$ cat src/rtl/seg7_scan_decoder.sv
// Snoops a multiplexed 7-segment bus, decodes each digit back to BCD and
// publishes complete frames once they have been stable for STABLE_FRAMES scans.
module seg7_scan_decoder #(
    parameter int DIGITS        = 4,
    parameter int STABLE_FRAMES = 2
) (
    input  logic                  clk,
    input  logic                  rst_n,
    input  logic                  sample_en,
    input  logic [6:0]            seg_in,
    input  logic [DIGITS-1:0]     an_in,
    output logic                  out_valid,
    input  logic                  out_ready,
    output logic [4*DIGITS-1:0]   bcd_out,
    output logic [DIGITS-1:0]     err_out,
    output logic                  overflow
);

    localparam int CW = $clog2(STABLE_FRAMES + 1);

    typedef enum logic {
        COLLECT = 1'b0,
        COMPARE = 1'b1
    } state_t;

    state_t                state;
    logic [4*DIGITS-1:0]   slot_bcd, buf_bcd, prev_bcd, pub_bcd;
    logic [DIGITS-1:0]     slot_err, buf_err, prev_err, pub_err, seen;
    logic [CW-1:0]         stable_cnt;
    logic                  has_pub;

    logic                  onehot, accept, complete;
    logic [3:0]            dec_nib;
    logic                  dec_err;
    logic [4*DIGITS-1:0]   samp_bcd;
    logic [DIGITS-1:0]     samp_err;
    logic [CW-1:0]         new_cnt;
    logic                  same_prev, publish;

    always_comb begin
        dec_err = 1'b0;
        case (seg_in)
            7'b1111110: dec_nib = 4'h0;
            7'b0110000: dec_nib = 4'h1;
            7'b1101101: dec_nib = 4'h2;
            7'b1111001: dec_nib = 4'h3;
            7'b0110011: dec_nib = 4'h4;
            7'b1011011: dec_nib = 4'h5;
            7'b1011111: dec_nib = 4'h6;
            7'b1110000: dec_nib = 4'h7;
            7'b1111111: dec_nib = 4'h8;
            7'b1111011: dec_nib = 4'h9;
            7'b0000000: dec_nib = 4'hA;
            default: begin
                dec_nib = 4'hF;
                dec_err = 1'b1;
            end
        endcase
    end

    always_comb begin
        onehot   = (an_in != '0) && ((an_in & (an_in - DIGITS'(1))) == '0);
        accept   = sample_en && onehot;
        complete = accept && ((seen | an_in) == '1);
        samp_bcd = slot_bcd;
        samp_err = slot_err;
        for (int unsigned i = 0; i < DIGITS; i++) begin
            if (an_in[i]) begin
                samp_bcd[4*i +: 4] = dec_nib;
                samp_err[i]        = dec_err;
            end
        end
    end

    // First frame after reset (count 0) always starts the run at 1.
    always_comb begin
        same_prev = ({buf_bcd, buf_err} == {prev_bcd, prev_err});
        if (stable_cnt == '0 || !same_prev)
            new_cnt = CW'(1);
        else if (stable_cnt == CW'(STABLE_FRAMES))
            new_cnt = stable_cnt;
        else
            new_cnt = stable_cnt + CW'(1);
        publish = (new_cnt == CW'(STABLE_FRAMES)) &&
                  (!has_pub || ({buf_bcd, buf_err} != {pub_bcd, pub_err}));
    end

    always_ff @(posedge clk) begin
        if (!rst_n) begin
            state      <= COLLECT;
            slot_bcd   <= '0;
            slot_err   <= '0;
            seen       <= '0;
            buf_bcd    <= '0;
            buf_err    <= '0;
            prev_bcd   <= '0;
            prev_err   <= '0;
            pub_bcd    <= '0;
            pub_err    <= '0;
            stable_cnt <= '0;
            has_pub    <= 1'b0;
            out_valid  <= 1'b0;
            bcd_out    <= '0;
            err_out    <= '0;
            overflow   <= 1'b0;
        end else begin
            state <= COLLECT;
            if (accept) begin
                slot_bcd <= samp_bcd;
                slot_err <= samp_err;
                if (complete) begin
                    buf_bcd <= samp_bcd;
                    buf_err <= samp_err;
                    seen    <= '0;
                    state   <= COMPARE;
                end else begin
                    seen <= seen | an_in;
                end
            end

            if (out_valid && out_ready)
                out_valid <= 1'b0;

            if (state == COMPARE) begin
                stable_cnt <= new_cnt;
                prev_bcd   <= buf_bcd;
                prev_err   <= buf_err;
                if (publish) begin
                    // A dropped frame leaves the reference alone so it re-publishes later.
                    if (!out_valid || out_ready) begin
                        out_valid <= 1'b1;
                        bcd_out   <= buf_bcd;
                        err_out   <= buf_err;
                        pub_bcd   <= buf_bcd;
                        pub_err   <= buf_err;
                        has_pub   <= 1'b1;
                    end else begin
                        overflow <= 1'b1;
                    end
                end
            end
        end
    end

endmodule

$ cat config.mk
export PLATFORM = asap7
export DESIGN_NAME = seg7_scan_decoder
export DESIGN_NICKNAME = d
export VERILOG_FILES = /design/src/rtl/seg7_scan_decoder.sv
export SDC_FILE = /design/constraint.sdc
export NUM_CORES = 1
export LEC_CHECK = 0
export BUFFER_PORTS_ARGS = -buffer_cell BUFx2_ASAP7_75t_R
export CAP_MARGIN = 5
export CORE_ASPECT_RATIO = 1.1
export CORE_MARGIN = 1.5
export CORE_UTILIZATION = 55
export CORNER = WC
export DETAILED_ROUTE_END_ITERATION = 10
export MAX_ROUTING_LAYER = M5
export PLACE_DENSITY = 0.82
export SLEW_MARGIN = 20
export SYNTH_ARGS = -nofsm -noshare
export SYNTH_HDL_FRONTEND = slang
export SYNTH_SLANG_ARGS = --single-unit
$ cat constraint.sdc
# times in ps, capacitances in fF
create_clock -name clk -period 1381 [get_ports clk]
set_clock_uncertainty 5 [all_clocks]
set_input_delay 276.2 -clock clk [delete_from_list [all_inputs] [get_ports clk]]
set_output_delay 276.2 -clock clk [all_outputs]
set_load 0.5 [all_outputs]
==> impl_metrics.csv, run 1 <==
group,metric,value,unit
clock_tree,hold_buffers,0,
logic_synthesis,synth_warnings,1,
critical_path,path_cells,"XOR2x1, OR4x1, OR4x1, OR3x1, OR4x1, BUFx2, NOR3x1, OA211x2",
global_routing,grt_pass1_wl,2040,um
sta,worst_pin_slew,239,ps
clock_tree,root_buffer,"BUFx4",
finish,final_nets,524,
power,p_sw,25.1,uW
finish,diodes,0,
clock_tree,clk_pin_slew,40,ps
power,power_frac_comb,0.070,
power,ir_worst_vdd,1.31,mV
detailed_routing,vias,4546,
sta,maxSlewHeadroom,0.252,
clock_tree,cts_tree,"done",
logic_synthesis,synth_comb_area_leader,"compound AO/OA/AOI/OAI gates",
die,dieArea,203,sq um
clock_tree,htree_levels,3,
finish,final_common_cell,"DFFHQNx1",
logic_synthesis,syn_area_per_cell,0.128,sq um
logic_synthesis,yosysTopAreaCellShare,0.377,
global_routing,track_usage,0.101,
detailed_routing,drt_iter0_drc,118,
clock_tree,cts_made_buffers,9,
die,die_h,14.8,um
sta,finalCritPeriodShare,0.508,
detailed_routing,vias_per_cell,7.58,
logic_synthesis,synth-xor-area-share,0.0555,
die,die_w,13.7,um
logic_synthesis,synth_compound_area_frac,0.228,
sta,min_period,702,ps
critical_path,worstSetupPathType,"flop to flop",
power,clock_power_share,0.377,
placed_design,gp_congestion,0.600,
detailed_routing,avgRoutedWirePerCell,2.14,um
logic_synthesis,synth-seq-cells,90,
logic_synthesis,synthSimpleGateAreaFrac,0.181,
logic_synthesis,yosysSeqAreaShare,0.377,
critical_path,crit_path_top_delay_cell,"NOR3x1",
finish,final_cell_mix,"89 x DFFHQNx1, 73 x INVx1, 58 x OA211x2, 48 x NAND2x1, 41 x BUFx2",
global_routing,grt_pass1_vias,4142,
critical_path,crit_fanout,21,
sta,hold_viol,0,
global_routing,grt_start_max_net_pins,60,
logic_synthesis,yosys-top-cells-area,"DFFHQNx1 38%, OA211x2 9.7%, BUFx2 7.3%",
clock_tree,clock_path_buffers,2,
global_routing,gr-total-overflow,0,
run_status,outcome,"complete, no violations",
critical_path,max_stage_delay,130,ps
logic_synthesis,yosys.area_share.adder,0,
critical_path,ff2ff_path_depth,8,
logic_synthesis,synthDistinctLibCells,31,
job,drv_cap,0,
min_path,min_path_type,"flop to flop",
detailed_routing,drc_errors,0,
power,total_power,112,uW
critical_path,critPathRequiredTime,1449,ps
power,p_leak,949,nW
power,swShare,0.225,
die,core_region_area,124,sq um
logic_synthesis,synth.net_count,561,
power,seqPwrFrac,0.553,
critical_path,end_kind,"flop",
clock_tree,clock_sinks,90,
sta,setup_tns,0,ps
placed_design,dpl_cell_area,67.3,sq um
die,io-pin-count,37,
clock_tree,cts-resized-gates,0,
min_path,min_path_cells,1,
placed_design,port_buffers,36,
finish,area_growth,-0.273,%
power,p_int,85.6,uW
sta,report.final.setup_viol,0,
sta,max_freq,1420,MHz
sta,drv_slew,0,
critical_path,start_kind,"flop",
logic_synthesis,netlist_area,69.6,sq um
power,power_density,1610,nW/um^2
die,initial_core_util,0.561,
sta,rsz0062_at_grt,"false",
detailed_routing,first_pass_iters,4,
die,num_rows,43,
critical_path,cp.arrival,770,ps
detailed_routing,routed_wl,1280,um
finish,design_area,69.4,sq um
finish,final_layout_size_suffix_gt1_frac,0.309,
critical_path,cp_num_cells,8,
clock_tree,clock_latency,97,ps
critical_path,cp_num_buf_inv,1,
sta,layout_setup_ws,679,ps
detailed_routing,drtAntennaViolNets,0,
critical_path,crit_top_cell,"OR4x1",
clock_tree,cts_setup_buffers,0,
logic_synthesis,yosysTopAreaCell,"DFFHQNx1",
critical_path,cpLargestDelayFamily,"simple AND/OR/NAND/NOR gates",
placed_design,place_worst_setup_slack,595,ps
placed_design,hpwl,966,um
logic_synthesis,syn_inst,546,
==> synthesized netlist by cell type <==
| library cell | number |
|---|---|
| AND2x2 | 12 |
| AND3x1 | 7 |
| AND4x1 | 6 |
| AND5x1 | 2 |
| AO21x1 | 23 |
| AO221x1 | 1 |
| AO222x2 | 2 |
| AO22x1 | 17 |
| AO32x1 | 12 |
| AOI21x1 | 6 |
| AOI221x1 | 4 |
| AOI22x1 | 2 |
| BUFx2 | 70 |
| BUFx3 | 1 |
| BUFx6f | 18 |
| DFFHQNx1 | 90 |
| INVx1 | 73 |
| NAND2x1 | 48 |
| NOR2x1 | 13 |
| NOR3x1 | 1 |
| OA211x2 | 58 |
| OA21x2 | 4 |
| OAI21x1 | 3 |
| OAI22x1 | 3 |
| OR2x2 | 1 |
| OR3x1 | 8 |
| OR4x1 | 35 |
| OR4x2 | 1 |
| OR5x1 | 1 |
| XOR2x1 | 1 |
| XOR2x2 | 23 |
==> metal layers <==
metal	track usage	wire length [um]	vias up
M1	-	-	1767
M2	0.168	477	2465
M3	0.164	668	268
M4	0.0174	94	46
M5	0.0256	42	0
M6	-	0	0
M7	-	0	-
==> registers in the layout, summed over array words and instances (netlist names) <==
| name | count |
|---|---|
| buf_bcd | 16 |
| buf_err | 4 |
| has_pub | 1 |
| out_valid | 1 |
| overflow | 1 |
| prev_bcd | 16 |
| prev_err | 4 |
| pub_bcd | 16 |
| pub_err | 4 |
| seen | 4 |
| slot_bcd | 16 |
| slot_err | 4 |
| stable_cnt | 2 |
| state | 1 |
==> per-stage QoR <==
stage	utilization	hold WS, ps	std cells
3_3_place_gp	0.542	71.4	584
6_report	0.559	71.5	600
3_5_place_dp	0.542	72.3	584
5_1_grt	0.559	73.8	600
2_1_floorplan	-	69.4	546
4_1_cts	0.559	72.1	600
==> power by group through the flow <==
stage,logic [mW],clock network [mW],registers [mW]
floorplan,0.00701,0,0.0643
global placement,0.00759,0,0.0644
detailed placement,0.00769,0,0.0644
CTS,0.00771,0.0420,0.0618
global route,0.00809,0.0438,0.0618
finish,0.00778,0.0421,0.0618
==> layout make-up <==
type                       instances  area, sq um
clock buffer                      14         1.95
fill                             629         54.7
tap                               86         2.51
multi-input combinational        294         32.4
timing repair buffer              41         3.00
sequential                        90         26.3
clock inverter                     2        0.146
inverter                          73         3.19
==> final timing paths <==
kind	slack (ps)	endpoint	from
setup / recovery	679	pub_bcd[3]	buf_bcd[9]
hold / removal	71	seen[3]	seen[3]
setup reg to reg	679	pub_bcd[3]	buf_bcd[9]
hold reg to reg	71	seen[3]	seen[3]
==> cells by family after synthesis <==
group                     after synthesis
buffers and inverters                 162
and+or+nand+nor                       135
AOI/OAI and AO/OA                     135
DFF                                    90
xor gates and xnor gates               24
(Power assumes the default switching activity.)
==> run 2, diff against run 1 <==
ABC_AREA = 1   (was unset)
PLACE_DENSITY = 0.81   (was 0.82)
clock period = 670 ps   (was 1381 ps; I/O delays follow)
==> impl_metrics.csv, run 2 <==
group,metric,value,unit
detailed_routing,vias_per_cell,6.96,
global_routing,gr-total-overflow,0,
clock_tree,cts_tree,"done",
detailed_routing,routed_wl,1480,um
clock_tree,clock_latency,97,ps
logic_synthesis,synthDistinctLibCells,39,
die,dieArea,227,sq um
placed_design,hpwl,1160,um
critical_path,cpLargestDelayFamily,"simple AND/OR/NAND/NOR gates",
global_routing,grt_pass1_vias,4918,
sta,layout_setup_ws,145,ps
logic_synthesis,synth_most_common_cell,"DFFHQNx1",
logic_synthesis,synth-seq-cells,90,
critical_path,cp_num_buf_inv,3,
global_routing,busiest_layer,"M3",
power,p_leak,1160,nW
die,initial_core_util,0.562,
clock_tree,clk_pin_slew,47,ps
min_path,min_path_type,"input pin to flop",
logic_synthesis,async_flop_share,0,
detailed_routing,drc_errors,0,
global_routing,m4_usage,0.0150,
detailed_routing,drtAntennaViolNets,0,
finish,final_nets,647,
clock_tree,cts-resized-gates,0,
detailed_routing,avgRoutedWirePerCell,2.03,um
sta,maxSlewHeadroom,0.296,
clock_tree,clock_path_buffers,2,
sta,worst_pin_slew,225,ps
sta,setup_tns,0,ps
sta,finalCritPeriodShare,0.784,
die,die_h,15.6,um
clock_tree,root_buffer,"BUFx4",
logic_synthesis,synthFlopType,"DFFHQNx1",
sta,rsz0062_at_grt,"false",
critical_path,crit_path_top_delay_cell,"DFFHQNx1",
finish,final_common_cell,"DFFHQNx1",
placed_design,gp_congestion,0.577,
critical_path,cp.arrival,611,ps
logic_synthesis,yosys-top-cells-area,"DFFHQNx1 33%, AOI21x1 9.2%, NAND2x1 7.1%",
global_routing,use_m2,0.174,
die,io-pin-count,37,
critical_path,end_kind,"flop",
critical_path,start_kind,"flop",
logic_synthesis,yosysTopAreaCell,"DFFHQNx1",
clock_tree,cts_made_buffers,9,
critical_path,critPathRequiredTime,756,ps
logic_synthesis,syn_area_per_cell,0.131,sq um
logic_synthesis,synthSimpleGateAreaFrac,0.244,
logic_synthesis,synth_top_cells_by_count,"90 x DFFHQNx1, 65 x NAND2x1, 63 x AOI21x1",
power,power_density,2990,nW/um^2
detailed_routing,drt_iter0_drc,71,
finish,final_layout_size_suffix_gt1_frac,0.283,
critical_path,max_stage_delay,124,ps
clock_tree,clock_sinks,90,
finish,final_util,0.600,
die,die_w,14.5,um
critical_path,worstSetupPathType,"flop to flop",
detailed_routing,first_pass_iters,2,
placed_design,place_worst_setup_slack,140,ps
finish,diodes,0,
global_routing,grt_pass1_wl,2380,um
clock_tree,htree_levels,3,
logic_synthesis,yosysSeqAreaShare,0.328,
finish,fillers,717,
die,num_rows,46,
power,ir_worst_vdd,1.16,mV
placed_design,port_buffers,36,
finish,area_growth,6.67,%
global_routing,track_usage,0.105,
logic_synthesis,synth.net_count,626,
sta,drv_slew,0,
logic_synthesis,synth_warnings,1,
critical_path,crit_fanout,21,
logic_synthesis,synth_compound_area_frac,0.282,
logic_synthesis,yosys.area_share.adder,0,
logic_synthesis,synth-xor-area-share,0.0501,
logic_synthesis,synth_comb_area_leader,"compound AO/OA/AOI/OAI gates",
critical_path,path_cells,"INVx4, NAND2x1, NAND3x1, INVx1, NAND3x1, INVx1, NAND3x2, NOR2x2, NAND3x1, AOI21x1",
sta,min_period,525,ps
finish,final_cell_mix,"90 x DFFHQNx1, 65 x NAND2x1, 63 x AOI21x1, 48 x INVx1",
critical_path,crit_top_cell,"NAND3x1",
logic_synthesis,syn_inst,611,
clock_tree,hold_buffers,0,
logic_synthesis,netlist_area,80.0,sq um
clock_tree,cts_setup_buffers,0,
sta,max_freq,1900,MHz
detailed_routing,vias,5072,
die,core_region_area,142,sq um
global_routing,grt_start_max_net_pins,36,
global_routing,grtUsagem3,0.178,
sta,hold_viol,0,
run_status,outcome,"complete, no violations",
sta,report.final.setup_viol,0,
job,drv_cap,0,
logic_synthesis,yosysTopAreaCellShare,0.328,
power,total_power,255,uW
[run 2: cell types whose count changed after synthesis, sizes merged, moves of 23 or more]
cell   previous run  this run
BUF              89        30
OA211            58         0
AOI21             6        63
OAI21             3        39
OR4              36         1
NOR2             13        46
OA21              4        36
NAND3             0        28
NAND2            48        71
[run 2: kinds of logic (layout without fill, tap and decap cells)]
logic type | count (synthesis) | in the layout
AND/OR/NAND/NOR | 182 | 182
AO/OA/AOI/OAI | 201 | 201
buffers and inverters | 114 | 140
XOR/XNOR | 24 | 24
flip-flops | 90 | 90
[run 2: stage by stage]
stage	cells	hold slack, ps	area [sq um]
2_1_floorplan	611	83.4	80.0
3_3_place_gp	713	91.5	82.2
3_5_place_dp	713	91.7	82.2
4_1_cts	729	78.4	85.3
5_1_grt	729	75.0	85.3
6_report	729	79.8	85.3
[run 2: worst min-delay path: cells and delay by family]
| kind | cells | cell delay (ps) |
|---|---|---|
| buffers and inverters | 1 | 30 |
| AOI/OAI and AO/OA | 1 | 28 |
| and+or+nand+nor | 1 | 15 |
[run 2: metal layers]
layer,vias to the layer above,share of wire,wire length (um)
M1,2030,-,-
M2,2823,0.38,557
M3,191,0.54,792
M4,28,0.058,86
M5,0,0.027,40
M6,0,0,0
M7,-,0,0
[run 2: final timing paths]
path | startpoint | end | slack, ps | depth (start not counted)
max reg2reg | buf_err[0] | pub_bcd[9] | 145 | 10
max | buf_err[0] | pub_bcd[9] | 145 | 10
min reg2reg | buf_bcd[8] | prev_bcd[8] | 87 | 1
min | an_in[1] | buf_bcd[7] | 80 | 3
[run 2: cell type report]
type                       count  area (sq um)  area share
clock buffer                  12          2.23      0.0262
clock inverter                 4         0.860      0.0101
inverter                      84          4.33      0.0508
multi-input combinational    407          46.0       0.539
sequential                    90          26.2       0.308
tap                           92          2.68      0.0315
timing repair buffer          40          2.93      0.0344
[run 2: report_power, final]
group          total (mW)  switching [mW]  internal [mW]  leakage, nW
sequential          0.128         0.00134          0.127          227
combinational      0.0204          0.0125        0.00702          881
clock               0.107          0.0485         0.0580         53.2
==> run 3, diff against run 2 <==
clock period = 509 ps   (was 670 ps; I/O delays follow)
==> impl_metrics.csv, run 3 (synthesized netlist as in run 2, its figures left out) <==
group,metric,value,unit
placed_design,dpl_cell_area,83.6,sq um
die,dieArea,227,sq um
clock_tree,cts_made_buffers,9,
critical_path,cp.arrival,568,ps
finish,final_cell_count_no_fill,743,
finish,area_growth,7.84,%
critical_path,path_cells,"INVx4, NAND2x1, NAND3x1, INVx1, NAND3x1, INVx1, NAND3x2, NOR2x2, BUFx6f, NAND3x1, AOI21x1",
global_routing,track_usage,0.108,
detailed_routing,vias,5291,
sta,hold_viol,0,
clock_tree,cts_setup_buffers,0,
die,die_w,14.5,um
global_routing,gr-total-overflow,0,
sta,maxSlewHeadroom,0.309,
clock_tree,clock_path_buffers,2,
finish,diodes,0,
die,initial_core_util,0.562,
sta,rsz0062_at_grt,"false",
critical_path,start_kind,"flop",
clock_tree,clk_pin_slew,44,ps
detailed_routing,wl_m4,97,um
power,p_sw,79.9,uW
detailed_routing,first_pass_iters,2,
clock_tree,clock_latency,98,ps
run_status,outcome,"complete, no violations",
die,num_rows,46,
clock_tree,cts_tree,"done",
finish,final_util,0.606,
critical_path,worstSetupPathType,"flop to flop",
power,power_frac_comb,0.086,
sta,worst_pin_slew,221,ps
clock_tree,htree_levels,3,
die,core_region_area,142,sq um
clock_tree,clock_sinks,90,
power,total_power,325,uW
critical_path,crit_fanout,9,
critical_path,max_stage_delay,120,ps
power,p_int,244,uW
critical_path,crit_path_top_delay_cell,"DFFHQNx1",
sta,max_freq,2070,MHz
job,drv_cap,0,
sta,finalCritPeriodShare,0.948,
detailed_routing,drtAntennaViolNets,0,
power,seqPwrFrac,0.521,
global_routing,grt_pass1_vias,4954,
sta,drv_slew,0,
placed_design,gp_congestion,0.560,
detailed_routing,drt_iter0_drc,54,
placed_design,port_buffers,36,
finish,final_cell_mix,"90 x DFFHQNx1, 65 x NAND2x1, 63 x AOI21x1, 48 x INVx1, 48 x BUFx2",
min_path,min_path_type,"input pin to flop",
detailed_routing,drc_errors,0,
sta,report.final.setup_viol,0,
detailed_routing,avgRoutedWirePerCell,2.04,um
global_routing,grt_start_max_net_pins,56,
finish,final_common_cell,"DFFHQNx1",
placed_design,place_inst,727,
clock_tree,cts-resized-gates,0,
detailed_routing,routed_wl,1520,um
global_routing,grt_pass1_wl,2430,um
detailed_routing,wl_m3,811,um
finish,final_layout_size_suffix_gt1_frac,0.298,
detailed_routing,m2Wirelength,565,um
critical_path,crit_top_cell,"NAND3x1",
sta,min_period,483,ps
power,clock_power_share,0.393,
critical_path,critPathRequiredTime,594,ps
finish,design_area,86.2,sq um
sta,setup_tns,0,ps
die,die_h,15.6,um
power,ir_worst_vdd,1.42,mV
placed_design,hpwl,1180,um
power,swShare,0.246,
clock_tree,hold_buffers,0,
finish,final_nets,661,
power,p_leak,1190,nW
clock_tree,root_buffer,"BUFx4",
critical_path,end_kind,"flop",
power,power_density,3760,nW/um^2
detailed_routing,vias_per_cell,7.12,
die,io-pin-count,37,
## run 3: changes by cell type in the layout (fill, tap and decap cells not counted)
cell | previous run | this run
BUFx6f | 0 | 5
INVx3 | 7 | 8
BUFx3 | 1 | 0
BUFx2 | 39 | 48
BUFx10 | 0 | 1
BUFx24 | 3 | 2
BUFx5 | 0 | 1
CKINVDCx8 | 1 | 0
## run 3: critical path, delay by kind of cell, from the launching register on
family                 cells  cell delay, ps
AND/OR/NAND/NOR            6             183
buffers and inverters      4             137
flip-flops                 1             120
AO/OA/AOI/OAI              1              24
## run 3: worst paths after layout
kind,from,to,slack [ps],cells past startpoint
max reg2reg,buf_err[0],pub_bcd[13],26,11
min reg2reg,buf_bcd[8],prev_bcd[8],81,1
min,an_in[1],buf_bcd[5],50,3
max,buf_err[0],pub_bcd[13],26,11
## run 3: per-layer routing
layer / part of all wire / vias to the layer above / GRT usage
M7: 0 / - / -
M6: 0 / 0 / -
M5: 0.028 / 0 / 0.0275
M4: 0.064 / 32 / 0.0117
M3: 0.53 / 250 / 0.182
M2: 0.37 / 2954 / 0.180
M1: - / 2055 / -
## run 3: through the flow
stage                     worst slack (ps)  hold WS [ps]
after floorplan                       87.4          83.4
after CTS                             34.5          47.8
after detailed placement              38.7          88.2
after global placement                41.8          87.0
final                                 26.5          50.4
after global routing                  12.4          44.0
## run 3: final cells by class
| cell class | instances | area [sq um] |
|---|---|---|
| fillers | 717 | 56.0 |
| multi-input cells | 407 | 46.0 |
| flip-flops and latches | 90 | 26.2 |
| repair buffers | 54 | 4.34 |
| inverters | 84 | 4.33 |
| well taps | 92 | 2.68 |
| clock buffers | 12 | 2.00 |
| clock inverters | 4 | 0.612 |
## run 3: power by group through the flow
stage / Combinational, mW / Sequential [mW] / Clock (mW)
after floorplan: 0.0231 / 0.176 / 0
after global placement: 0.0275 / 0.176 / 0
after detailed placement: 0.0278 / 0.176 / 0
after CTS: 0.0279 / 0.169 / 0.128
after global routing: 0.0292 / 0.169 / 0.132
final: 0.0280 / 0.169 / 0.128
